### config.mk
export PLATFORM = asap7
export DESIGN_NAME = h2c_ctrl
export DESIGN_NICKNAME = d
export VERILOG_FILES = /design/src/rtl/h2c_ctrl.sv
export SDC_FILE = /design/constraint.sdc
export NUM_CORES = 1
export LEC_CHECK = 0
export ABC_AREA = 1
export BUFFER_PORTS_ARGS = -buffer_cell BUFx4_ASAP7_75t_R
export CORE_ASPECT_RATIO = 1.75
export CORE_MARGIN = 1
export CORE_UTILIZATION = 50
export CORNER = TC
export DETAILED_ROUTE_END_ITERATION = 8
export PLACE_DENSITY = 0.68
export SYNTH_ARGS = -nofsm -noshare
export SYNTH_HDL_FRONTEND = slang
export SYNTH_SLANG_ARGS = --single-unit
### constraint.sdc
# times in ps, capacitances in fF
create_clock -name clk -period 740 [get_ports clk]
set_input_delay 74 -clock clk [delete_from_list [all_inputs] [get_ports clk]]
set_output_delay 74 -clock clk [all_outputs]
set_load 10 [all_outputs]
### src/rtl/h2c_ctrl.sv
// H2C capture sequencer: gates packet acceptance, kicks the DUT once per
// received packet and waits for its completion, with optional timeout and abort.
module h2c_ctrl #(
  parameter int PKT_CNT_WIDTH = 16,
  parameter int TIMEOUT_WIDTH = 24
) (
  input  logic                     clk,
  input  logic                     rst,
  input  logic                     cfg_start,
  input  logic                     cfg_abort,
  input  logic [PKT_CNT_WIDTH-1:0] cfg_pkt_num,
  input  logic [TIMEOUT_WIDTH-1:0] cfg_timeout,
  output logic                     ctrl_h2c_en,
  input  logic                     ctrl_h2c_pkt_done,
  output logic                     dut_start,
  input  logic                     dut_done,
  output logic                     status_busy,
  output logic                     status_done,
  output logic                     status_timeout,
  output logic                     status_aborted,
  output logic [PKT_CNT_WIDTH-1:0] status_pkt_cnt
);

  typedef enum logic [1:0] {
    IDLE = 2'd0,
    RECV = 2'd1,
    KICK = 2'd2,
    WAIT = 2'd3
  } state_t;

  state_t                   r_state;
  logic [PKT_CNT_WIDTH-1:0] r_pkt_num;
  logic [PKT_CNT_WIDTH-1:0] r_pkt_cnt;
  logic [TIMEOUT_WIDTH-1:0] r_timeout;
  logic [TIMEOUT_WIDTH-1:0] r_to_cnt;
  logic                     r_h2c_en;
  logic                     r_dut_start;
  logic                     r_busy;
  logic                     r_done;
  logic                     r_timed_out;
  logic                     r_aborted;

  logic [PKT_CNT_WIDTH-1:0] w_cnt_next;
  logic                     w_last_pkt;
  logic                     w_to_hit;

  assign w_cnt_next = r_pkt_cnt + 1'b1;
  assign w_last_pkt = (w_cnt_next == r_pkt_num);
  // A zero timeout disables the limit; otherwise WAIT lasts at most r_timeout cycles.
  assign w_to_hit   = (r_timeout != '0) && (r_to_cnt == (r_timeout - 1'b1));

  always_ff @(posedge clk or posedge rst) begin
    if (rst) begin
      r_state     <= IDLE;
      r_pkt_num   <= '0;
      r_pkt_cnt   <= '0;
      r_timeout   <= '0;
      r_to_cnt    <= '0;
      r_h2c_en    <= 1'b0;
      r_dut_start <= 1'b0;
      r_busy      <= 1'b0;
      r_done      <= 1'b0;
      r_timed_out <= 1'b0;
      r_aborted   <= 1'b0;
    end else begin
      r_dut_start <= 1'b0;
      if (cfg_abort && (r_state != IDLE)) begin
        r_state   <= IDLE;
        r_h2c_en  <= 1'b0;
        r_busy    <= 1'b0;
        r_aborted <= 1'b1;
      end else begin
        case (r_state)
          IDLE: begin
            // A simultaneous abort drops the start request.
            if (cfg_start && !cfg_abort) begin
              r_pkt_cnt   <= '0;
              r_done      <= 1'b0;
              r_timed_out <= 1'b0;
              r_aborted   <= 1'b0;
              if (cfg_pkt_num != '0) begin
                r_pkt_num <= cfg_pkt_num;
                r_timeout <= cfg_timeout;
                r_state   <= RECV;
                r_h2c_en  <= 1'b1;
                r_busy    <= 1'b1;
              end else begin
                r_done    <= 1'b1;
              end
            end
          end
          RECV: begin
            // Dropping the enable on the tlast edge blocks any further beat.
            if (ctrl_h2c_pkt_done) begin
              r_state     <= KICK;
              r_h2c_en    <= 1'b0;
              r_dut_start <= 1'b1;
            end
          end
          KICK: begin
            r_state  <= WAIT;
            r_to_cnt <= '0;
          end
          WAIT: begin
            if (dut_done) begin
              r_pkt_cnt <= w_cnt_next;
              if (w_last_pkt) begin
                r_state <= IDLE;
                r_busy  <= 1'b0;
                r_done  <= 1'b1;
              end else begin
                r_state  <= RECV;
                r_h2c_en <= 1'b1;
              end
            end else if (w_to_hit) begin
              r_state     <= IDLE;
              r_busy      <= 1'b0;
              r_timed_out <= 1'b1;
            end else begin
              r_to_cnt <= r_to_cnt + 1'b1;
            end
          end
          default: begin
            r_state  <= IDLE;
            r_h2c_en <= 1'b0;
            r_busy   <= 1'b0;
          end
        endcase
      end
    end
  end

  assign ctrl_h2c_en    = r_h2c_en;
  assign dut_start      = r_dut_start;
  assign status_busy    = r_busy;
  assign status_done    = r_done;
  assign status_timeout = r_timed_out;
  assign status_aborted = r_aborted;
  assign status_pkt_cnt = r_pkt_cnt;

endmodule
# Word-level counts from Yosys, hierarchy flattened
# Index checks and enable logic that the tools add are counted.
[totals]
rom_bits = 0
input_bits = 46
mem_count = 0
latchBits = 0
ff_bits = 88
elab_cells = 96
mem_bits_rw = 0
output_inout_bits = 22
[classes]
multipliers = 0
eq_ne = 18
add_sub_neg = 3
magnitude_cmp = 0
shifts = 0
muxes = 40
bitwise = 1
reduce_logical = 23
div_mod_pow = 0
[op_table]
columns = ["operator", "n"]
rows = [
  ["24-bit two-way mux", 2],
  ["24-bit case mux with 2 select lines", 1],
  ["16-bit two-way mux", 2],
  ["16-bit case mux with 2 select lines", 1],
  ["24-bit by 1-bit adder with 24-bit output, second input constant", 1],
  ["24-bit equality test", 1],
  ["24-bit nonzero test", 1],
  ["24-bit by 1-bit subtractor with 24-bit output, second input constant", 1],
  ["1-bit two-way mux", 23],
  ["16-bit by 1-bit adder with 16-bit output, second input constant", 1],
  ["16-bit equality test", 1],
  ["4-bit AND reduction", 4],
  ["16-bit nonzero test", 1],
  ["3-bit inequality test, second input constant", 5],
  ["5-bit AND reduction", 3],
  ["2-bit two-way mux", 6],
  ["2-bit inequality test, second input constant", 6],
  ["2-bit nonzero test", 5],
  ["4-bit inequality test, second input constant", 2],
  ["2-bit case mux with 4 select lines", 1],
  ["1-bit case mux with 2 select lines", 3],
  ["6-bit AND reduction", 1],
  ["2-bit equality test, second input constant", 2],
  ["4-bit nonzero test", 1],
  ["other kinds (8)", 10],
]

# Logic depth before layout (Yosys ltp)
# Gate-level depths: netlist of the first run.
[depth]
ltp_word = 7
ltp_mapped = 16
ltp_nobuf = 15

# Worst setup path after synthesis of the first run
# Ideal clock, no wire load.
[synth_path]
kind = "reg2reg"
start = "register r_timeout[2]"
end = "register r_to_cnt[17]"
stages_incl_launch_ff = 15
path_slack_ps = 329.6
synth_period_minus_slack_ps = 410.4
path_buffers = 1
required_ps = 711.4
arrival_time_ps = 381.7
cell_sequence = "DFFASRHQNx1 -> NAND2x1 -> NOR2x2 -> NAND2x2 -> NOR2x2 -> NAND2x1 -> XNOR2x1 -> NAND2x1 -> NOR2x1 -> NAND3x1 -> NOR2x2 -> NAND2x2 -> AND2x4 -> BUFx12f -> OAI21x1"
[synth_via]
elab_chain_cells = 5
word_cells_on_any_way = 6
classes_between = "add/sub (1); eq/ne (2); reduce/logical (3)"
[synth_lines]
columns = ["element", "line", "source"]
rows = [
  ["start, declared", "34", "logic [TIMEOUT_WIDTH-1:0] r_timeout;"],
  ["start signal, assigned", "83", "r_timeout <= cfg_timeout;"],
  ["24-bit by 1-bit subtractor with 24-bit output", "50", "assign w_to_hit = (r_timeout != '0) && (r_to_cnt == (r_timeout - 1'b1));"],
  ["24-bit equality test", "50", ""],
  ["1-bit logical AND (*)", "50", ""],
  ["2-bit inequality test (no line) (*)", "--", ""],
  ["4-bit AND reduction (no line) (*)", "--", ""],
  ["end signal, assigned", "120", "r_to_cnt <= r_to_cnt + 1'b1;"],
  ["end, declared", "35", "logic [TIMEOUT_WIDTH-1:0] r_to_cnt;"],
]
# Mark *: on every way between the ends. The rest lies on a longest branch, timed or not.
# A chain may end at the register's enable or synchronous reset.

# Final worst setup path of the first run
[layout_path]
start = "register r_timeout[1]"
end = "register r_to_cnt[2]"
# Same word-level chain as after synthesis.

==> results of run 1 <==
## metal layers
layer / global-route usage / vias up
M7: 0 / -
M3: 0.239 / 270
M4: 0.0164 / 58
M2: 0.173 / 3672
M5: 0.0298 / 0
M6: 0 / 0
M1: - / 2508
## cell type report
type | count | area [um^2]
inverters | 90 | 3.99
clock buffers | 12 | 1.14
flip-flops and latches | 88 | 33.4
well taps | 134 | 3.91
fillers | 1066 | 79.2
repair buffers | 69 | 7.01
tie cells | 88 | 3.85
multi-input cells | 514 | 55.8
clock inverters | 3 | 0.233
## how the worst max path moves through the flow
stage,from,end,cells after the start
finish,r_timeout[1],r_to_cnt[2],13
global route,r_timeout[1],r_to_cnt[2],13
CTS,r_timeout[1],r_to_cnt[2],13
detailed placement,cfg_pkt_num[3],r_timeout[4],7
global placement,cfg_pkt_num[7],status_done,7
floorplan,r_timeout[2],r_to_cnt[17],14
## cell families after synthesis
| kind of cell | after synthesis |
|---|---|
| other | 1 |
| xor gates and xnor gates | 56 |
| and+or+nand+nor | 298 |
| buffers and inverters | 116 |
| AOI/OAI and AO/OA | 160 |
| DFF | 88 |
## state kept, by name, indices dropped and copies added (netlist names)
register / cells
ctrl_h2c_en: 1
dut_start: 1
r_pkt_num: 16
r_state: 2
r_timeout: 24
r_to_cnt: 24
status_aborted: 1
status_busy: 1
status_done: 1
status_pkt_cnt: 16
status_timeout: 1
## power by group through the flow
stage	Combinational, W	Sequential [W]	Clock (W)
floorplan	0.000332	0.000210	0
global route	0.000374	0.000223	0.0000796
global placement	0.000355	0.000222	0
detailed placement	0.000359	0.000223	0
CTS	0.000359	0.000220	0.0000767
finish	0.000359	0.000219	0.0000749
## critical path, delay by kind of cell, from the launching register on
family | cells | cell delay [ps]
flip-flops | 1 | 97
AO/OA/AOI/OAI | 1 | 20
XOR/XNOR | 1 | 28
AND/OR/NAND/NOR | 11 | 299
## cell usage in the layout, fill, tap and decap left out, types with 12 or more instances in the layout
cell,Yosys,routed
XNOR2x2,13,13
NAND2x1,87,87
INVx1,89,88
OA21x2,16,16
AO21x1,59,59
DFFASRHQNx1,88,88
OAI21x1,38,38
NOR2x1,95,95
XOR2x2,40,40
NAND3x1,25,25
AND3x1,32,32
NOR3x1,12,12
TIEHIx1,1,88
AND2x2,15,15
BUFx4,0,76
AOI21x1,31,31
## metrics by stage
stage / util / instance area (um^2)
3_5_place_dp: 0.573 / 108
5_1_grt: 0.580 / 109
3_3_place_gp: 0.573 / 108
4_1_cts: 0.580 / 109
2_1_floorplan: - / 99.5
6_report: 0.580 / 109
==> results.json, run 1 <==
{
  "relSlewSlack": 0.214,
  "clock-root-buffer": "BUFx4",
  "worst_pin_slew_ps": 251,
  "critPathMaxStageDelay_ps": 97,
  "final_layout_size_suffix_gt1_frac": 0.216,
  "arrival_ps": 530,
  "h-tree-depth": 3,
  "n_antenna_cell": 0,
  "hp-start": "ctrl_h2c_pkt_done",
  "overflow": 0,
  "end_kind": "flop",
  "synthArstFlopShare": 1.00,
  "crit_path_max_fanout": 18,
  "synth.largest_area_cell": "DFFASRHQNx1",
  "port_buffers": 67,
  "wl_per_cell_um": 1.96,
  "p_per_area_nw_per_um2": 5980,
  "start_kind": "flop",
  "fin_ws_ps": 255,
  "dieArea_um2": 253,
  "chipHeight_um": 20.3,
  "cts_setup_buffers": 0,
  "tns_ps": 0,
  "dr.pass1.iters": 4,
  "seqPwrFrac": 0.336,
  "viasPerCell": 6.52,
  "outcome": "finished, final reports clean",
  "internal_power_w": 0.000350,
  "p_comb_frac": 0.550,
  "grt_pass1_vias": 6415,
  "fin_hold_ws_ps": 31.3,
  "syn_to_final_growth_pct": 14.3,
  "setup_viol": 0,
  "m3_length_mm": 1.17,
  "drt-m2-wl_um": 603,
  "vias": 6508,
  "ir_drop_mv": 2.27,
  "totalWireLength_mm": 1.96,
  "ys_dominant_reg_cell": "DFFASRHQNx1",
  "finalClockSkew_ps": 5.46,
  "numCtsBuffers": 9,
  "yosys.area_share.simple": 0.313,
  "postCtsHoldBufs": 0,
  "p_total_w": 0.000654,
  "whs_endpoint": "dut_start",
  "hold_class": "in -> reg",
  "cap_violations": 0,
  "r2r_cells": 13,
  "timing.rr.start": "r_timeout[1]",
  "place_congestion": 0.568,
  "path_cells": "NAND2x2 -> NOR2x2 -> NAND2x2 -> NOR2x2 -> NAND2x1 -> XNOR2x1 -> NAND2x1 -> NOR2x1 -> NAND3x1 -> NOR2x2 -> NAND2x2 -> AND2x4 -> OAI21x1",
  "drtIter0Drc": 108,
  "rsz0062_at_grt": "no",
  "hold_viol_final": 0,
  "synthTopCellsByArea": "DFFASRHQNx1 35%, NOR2x1 8.7%, NAND2x1 8.0%",
  "reg2reg_to": "r_to_cnt[2]",
  "ioPinCount": 68,
  "yosysSeqAreaShare": 0.349,
  "grt.total_usage": 0.0962,
  "drc": 0,
  "p_sw_w": 0.000303,
  "yosysMostFrequentCell": "NOR2x1",
  "grt_pass1_wl_mm": 3.07,
  "cts_sinks": 88,
  "synth_compound_area_frac": 0.177,
  "cts_tree": "built",
  "slowest_stage": "DFFASRHQNx1",
  "grt_max_degree": 52,
  "highest_layer": "M5",
  "worstSetupPathType": "reg -> reg",
  "final_cells": 998,
  "min_period_over_period": 0.655,
  "fmaxAchievable_mhz": 2060,
  "initial_core_util": 0.508,
  "min_period_ps": 485,
  "yosys_warnings": 1,
  "rows": 67,
  "wl_m4_um": 116,
  "fin_nets": 906,
  "drv_slew": 0,
  "syn_avg_cell_area_um2": 0.133,
  "reg2reg_slack_ps": 255,
  "coreArea_um2": 189,
  "dpl.hpwl_mm": 1.56,
  "crit_required_ps": 786,
  "cts.repair.resized": 0,
  "hold_path_depth": 2,
  "dp_cells": 983,
  "synth_commonest_cells": "95 x NOR2x1, 89 x INVx1, 88 x DFFASRHQNx1, 87 x NAND2x1, 59 x AO21x1",
  "synthXorXnorAreaFrac": 0.0943,
  "synth_comb_area_leader": "simple AND/OR/NAND/NOR gates",
  "synthAdderAreaFrac": 0,
  "clockPowerShare": 0.115,
  "dpl_worst_slack_ps": 223,
  "p_leak_nw": 75.3,
  "syn_inst": 719,
  "post_synth_num_cell_types": 35,
  "clock_latency_ps": 66,
  "p_sw_frac": 0.464,
  "antenna_left": 0,
  "die_w_um": 12.5,
  "synth_area_um2": 95.7,
  "ys_seq_elements": 88,
  "clk_path_buf_depth": 2,
  "synth_top_area_frac": 0.349,
  "clkTransAtPathRegs_ps": 26
}
Note: power is estimated with default switching activity, not from simulation.
==> inputs of run 2 (changes only) <==
--- a/config.mk
+++ b/config.mk
@@ -5,7 +5,7 @@
 export SDC_FILE = /design/constraint.sdc
 export NUM_CORES = 1
 export LEC_CHECK = 0
-export ABC_AREA = 1
+export ABC_AREA = 0
 export BUFFER_PORTS_ARGS = -buffer_cell BUFx4_ASAP7_75t_R
 export CORE_ASPECT_RATIO = 1.75
 export CORE_MARGIN = 1
==> constraint.sdc (replaced) <==
# times in ps, capacitances in fF
create_clock -name clk -period 450 [get_ports clk]
set_input_delay 45 -clock clk [delete_from_list [all_inputs] [get_ports clk]]
set_output_delay 45 -clock clk [all_outputs]
set_load 10 [all_outputs]
==> results.json, run 2 <==
{
  "path_cells": "AND4x1 -> AND4x1 -> XNOR2x2 -> AND5x1 -> AND4x1 -> AND5x1 -> NOR2x1 -> BUFx3 -> AO32x1",
  "cts_setup_buffers": 0,
  "syn_inst": 641,
  "synth_top_area_frac": 0.383,
  "regArea_um2": 33.4,
  "largest_registers": "r_timeout (24), r_to_cnt (24)",
  "hold_viol_final": 0,
  "post_synth_num_cell_types": 34,
  "syn_avg_cell_area_um2": 0.136,
  "slowest_stage": "DFFASRHQNx1",
  "wl_per_cell_um": 1.99,
  "clock_latency_ps": 68,
  "fin_hold_ws_ps": 3.36,
  "clock-root-buffer": "BUFx4",
  "tns_ps": 0,
  "timing.rr.start": "r_timeout[6]",
  "antenna_left": 0,
  "min_period_ps": 439,
  "hold_path_depth": 2,
  "multi_input_area_um2": 48.1,
  "totalWireLength_mm": 1.92,
  "viasPerCell": 6.84,
  "yosysSeqAreaShare": 0.383,
  "port_buffers": 67,
  "fmaxAchievable_mhz": 2280,
  "grt_pass1_vias": 6331,
  "grt.total_usage": 0.0997,
  "overflow": 0,
  "ir_drop_mv": 3.43,
  "cap_violations": 0,
  "final_layout_size_suffix_gt1_frac": 0.378,
  "worstSetupPathType": "reg -> reg",
  "drtIter0Drc": 151,
  "vias": 6584,
  "p_leak_nw": 80.7,
  "synthTopCellsByArea": "DFFASRHQNx1 38%, OA21x2 7.3%, XNOR2x2 5.5%",
  "synth.largest_area_cell": "DFFASRHQNx1",
  "setup_viol": 0,
  "coreArea_um2": 172,
  "synth_area_um2": 87.1,
  "fin_nets": 876,
  "critPathLaunch": "r_timeout[6]",
  "syn_to_final_growth_pct": 21.6,
  "yosys_warnings": 1,
  "dpl.hpwl_mm": 1.46,
  "min_period_over_period": 0.974,
  "clk_path_buf_depth": 2,
  "crit_path_max_fanout": 23,
  "reg2reg_to": "r_to_cnt[23]",
  "outcome": "finished, final reports clean",
  "arrival_ps": 500,
  "grt_pass1_wl_mm": 3.05,
  "n_antenna_cell": 0,
  "rsz0062_at_grt": "no",
  "worst_pin_slew_ps": 200,
  "finalClockSkew_ps": 5.34,
  "start_kind": "flop",
  "relSlewSlack": 0.376,
  "rows": 64,
  "dr.pass1.iters": 4,
  "chipHeight_um": 19.5,
  "initial_core_util": 0.507,
  "grt_max_degree": 46,
  "p_per_area_nw_per_um2": 10500,
  "layout_common_cells": "88 x DFFASRHQNx1, 88 x TIEHIx1, 76 x BUFx4, 67 x INVx1, 62 x OA21x2",
  "clkTransAtPathRegs_ps": 30,
  "cts_sinks": 88,
  "endpoint": "r_to_cnt[23]",
  "numCtsBuffers": 9,
  "cts.repair.resized": 0,
  "h-tree-depth": 3,
  "r2r_cells": 9,
  "hold_class": "in -> reg",
  "ys_seq_elements": 88,
  "crit_required_ps": 511,
  "synthArstFlopShare": 1.00,
  "die_w_um": 12.0,
  "critPathMaxStageDelay_ps": 82,
  "nFillCells": 975,
  "dieArea_um2": 233,
  "place_congestion": 0.558,
  "synth_commonest_cells": "88 x DFFASRHQNx1, 68 x INVx1, 62 x OA21x2, 54 x OR3x1, 49 x NAND2x1",
  "postCtsHoldBufs": 1,
  "yosysMostFrequentCell": "DFFASRHQNx1",
  "cp_common_cell": "AND4x1",
  "drv_slew": 0,
  "end_kind": "flop",
  "cts_tree": "built",
  "ioPinCount": 68,
  "ys_dominant_reg_cell": "DFFASRHQNx1",
  "reg2reg_slack_ps": 11,
  "drc": 0
}
[run 2: cell count changes in the layout (fill, tap and decap cells not counted), moves of 33 or more]
| cell | change |
|---|---|
| NOR2x1 | -67 |
| OR3x1 | +49 |
| NAND2x1 | -38 |
| BUFx3 | +37 |
| OA21x2 | +46 |
| AO21x1 | -33 |
[run 2: cell families (layout without fill, tap and decap cells)]
family,after synthesis,after routing,share of synthesized area
xor gates and xnor gates,53,53,0.0976
AOI/OAI and AO/OA,145,145,0.185
other,1,88,0.000502
and+or+nand+nor,250,250,0.270
buffers and inverters,104,211,0.0644
DFF,88,88,0.383
[run 2: per-stage QoR]
step	cell area (um^2)	util	power, W	instances	setup slack (ps)
6_report	106	0.617	0.00112	963	11.5
5_1_grt	106	0.617	0.00115	963	0.713
4_1_cts	105	0.610	0.00111	947	17.8
3_5_place_dp	103	0.599	0.000972	930	24.6
3_3_place_gp	103	0.599	0.000966	930	27.2
2_1_floorplan	90.9	-	0.000859	728	2.47
[run 2: layout make-up]
| type | instances | area share |
|---|---|---|
| Clock buffer | 11 | 0.0120 |
| Sequential cell | 88 | 0.315 |
| Clock inverter | 5 | 0.00454 |
| Timing Repair Buffer | 127 | 0.115 |
| Tap cell | 128 | 0.0352 |
| Tie cell | 88 | 0.0363 |
| Multi-Input combinational cell | 448 | 0.454 |
| Inverter | 68 | 0.0282 |
[run 2: power breakdown]
group | internal [W] | switching [W]
Clock | 0.0000572 | 0.0000872
Combinational | 0.000326 | 0.000279
Sequential | 0.000296 | 0.0000703
Total | 0.000679 | 0.000436
[run 2: worst min path at each step]
| stage | start | end | slack (ps) |
|---|---|---|---|
| after floorplan | ctrl_h2c_pkt_done | dut_start | 49 |
| after global placement | r_to_cnt[14] | r_to_cnt[14] | 66 |
| after detailed placement | r_to_cnt[14] | r_to_cnt[14] | 67 |
| after CTS | cfg_timeout[15] | r_timeout[15] | 1 |
| after global routing | cfg_pkt_num[7] | r_pkt_num[7] | 0.09 |
| final | cfg_pkt_num[7] | r_pkt_num[7] | 3 |
[run 2: layer usage]
layer	GRT usage	up-vias	wire length [um]
M3	0.241	333	1120
M6	0	0	0
M2	0.188	3686	618
M7	0	-	0
M1	-	2515	-
M5	0.0282	0	55
M4	0.0192	50	126
[run 2: critical path, delay by kind of cell, from the launching register on]
family / cells / cell delay, ps
xor gates and xnor gates: 1 / 25
buffers and inverters: 1 / 39
AOI/OAI and AO/OA: 1 / 40
DFF: 1 / 82
and+or+nand+nor: 6 / 239
==> inputs of run 3 (changes only) <==
--- a/config.mk
+++ b/config.mk
@@ -6,7 +6,7 @@
 export NUM_CORES = 1
 export LEC_CHECK = 0
 export ABC_AREA = 0
-export BUFFER_PORTS_ARGS = -buffer_cell BUFx4_ASAP7_75t_R
+export BUFFER_PORTS_ARGS = -buffer_cell BUFx2_ASAP7_75t_R
 export CORE_ASPECT_RATIO = 1.75
 export CORE_MARGIN = 1
 export CORE_UTILIZATION = 50
==> results.json, run 3 (synthesized netlist as in run 2, its figures left out) <==
{
  "outcome": "finished, final reports clean",
  "setup_viol": 0,
  "ir_drop_mv": 3.03,
  "postLayoutCellArea_um2": 105,
  "crit_path_max_fanout": 26,
  "n_antenna_cell": 0,
  "end_kind": "flop",
  "drv_slew": 0,
  "cts.repair.resized": 0,
  "p_leak_nw": 77.1,
  "finalClockSkew_ps": 5.85,
  "coreArea_um2": 172,
  "h-tree-depth": 3,
  "ioPinCount": 68,
  "place_congestion": 0.570,
  "cts_sinks": 88,
  "viasPerCell": 6.96,
  "numCtsBuffers": 9,
  "final_common_cell": "BUFx2",
  "dr.pass1.iters": 4,
  "p_sw_frac": 0.396,
  "grt_max_degree": 42,
  "wl_per_cell_um": 2.03,
  "die_w_um": 12.0,
  "clock_latency_ps": 68,
  "layout_common_cells": "105 x BUFx2, 88 x DFFASRHQNx1, 88 x TIEHIx1, 67 x INVx1, 62 x OA21x2",
  "crit_required_ps": 499,
  "dpl_worst_slack_ps": 25.8,
  "seqPwrFrac": 0.337,
  "worstSetupPathType": "reg -> reg",
  "grt.total_usage": 0.103,
  "p_sw_w": 0.000434,
  "arrival_ps": 489,
  "nFillCells": 943,
  "fin_nets": 893,
  "min_period_ps": 440,
  "port_buffers": 67,
  "cts_tree": "built",
  "totalWireLength_mm": 1.99,
  "start_kind": "flop",
  "hold_viol_final": 0,
  "internal_power_w": 0.000661,
  "rsz0062_at_grt": "no",
  "grt_pass1_vias": 6615,
  "overflow": 0,
  "drt-m2-wl_um": 612,
  "initial_core_util": 0.507,
  "clockPowerShare": 0.124,
  "min_period_over_period": 0.977,
  "rows": 64,
  "clk_path_buf_depth": 2,
  "fin_hold_ws_ps": 12.0,
  "fin_ws_ps": 10.4,
  "vias": 6816,
  "drtIter0Drc": 148,
  "cts_setup_buffers": 0,
  "tns_ps": 0,
  "dieArea_um2": 233,
  "grt_pass1_wl_mm": 3.16,
  "largest_registers": "r_timeout (24), r_to_cnt (24)",
  "worst_pin_slew_ps": 198,
  "wl_m4_um": 132,
  "chipHeight_um": 19.5,
  "cap_violations": 0,
  "dpl.hpwl_mm": 1.50,
  "antenna_left": 0,
  "clkTransAtPathRegs_ps": 30,
  "p_comb_frac": 0.539,
  "fmaxAchievable_mhz": 2280,
  "syn_to_final_growth_pct": 20.5,
  "final_layout_size_suffix_gt1_frac": 0.391,
  "drc": 0,
  "hold_class": "in -> reg",
  "clock-root-buffer": "BUFx4",
  "relSlewSlack": 0.381,
  "place_area_um2": 101,
  "p_per_area_nw_per_um2": 10400,
  "m3_length_mm": 1.18
}
run 3: repair_timing:
action	CTS	global route
endpoints found under the hold margin	36	0
endpoints found under the setup margin	0	0
hold buffers	36	0
run 3: power groups by stage:
stage | clock, W | sequential (W) | combinational (W)
finish | 0.000135 | 0.000369 | 0.000591
CTS | 0.000137 | 0.000369 | 0.000589
floorplan | 0 | 0.000373 | 0.000486
detailed placement | 0 | 0.000375 | 0.000582
global placement | 0 | 0.000374 | 0.000575
global route | 0.000143 | 0.000374 | 0.000614
run 3: layout make-up:
cell class,count,area [um^2],share of cell area
tap,128,3.73,0.0356
inverter,68,2.99,0.0285
sequential,88,33.4,0.318
multi-input combinational,448,48.1,0.458
timing repair buffer,144,11.3,0.108
tie,88,3.85,0.0367
clock inverter,4,0.350,0.00333
clock buffer,12,1.24,0.0118
run 3: final timing paths:
path	startpoint	endpoint	slack, ps	depth (start not counted)
worst max-delay path	r_timeout[5]	status_timeout	10	9
worst min-delay path	cfg_timeout[1]	r_timeout[1]	12	3
worst max register to register	r_timeout[5]	status_timeout	10	9
worst min register to register	r_to_cnt[14]	r_to_cnt[14]	66	1
max in group asynchronous	rst	r_timeout[20]	319	3
min in group asynchronous	rst	status_pkt_cnt[3]	16	2
run 3: layer usage:
metal  vias up  part of all wire  global-route usage
M6           0                 0                   0
M3         382              0.59               0.252
M4          58             0.066              0.0192
M5           0             0.033              0.0341
M2        3827              0.31               0.189
M7           -                 0                   0
M1        2549                 -                   -
run 3: per-stage QoR:
| stage | instances | total power, W | utilization |
|---|---|---|---|
| 6_report | 980 | 0.00110 | 0.611 |
| 4_1_cts | 980 | 0.00110 | 0.611 |
| 3_5_place_dp | 928 | 0.000957 | 0.587 |
| 5_1_grt | 980 | 0.00113 | 0.611 |
| 3_3_place_gp | 928 | 0.000949 | 0.587 |
| 2_1_floorplan | 728 | 0.000859 | - |
run 3: critical path: stages, from the launching register on:
cell	delay, ps
DFFASRHQNx1	80
AND4x1	57
AND5x1	57
XNOR2x2	40
OA21x2	24
AOI211x1	15
AND5x1	48
BUFx6f	34
OA211x2	34
OA21x2	20
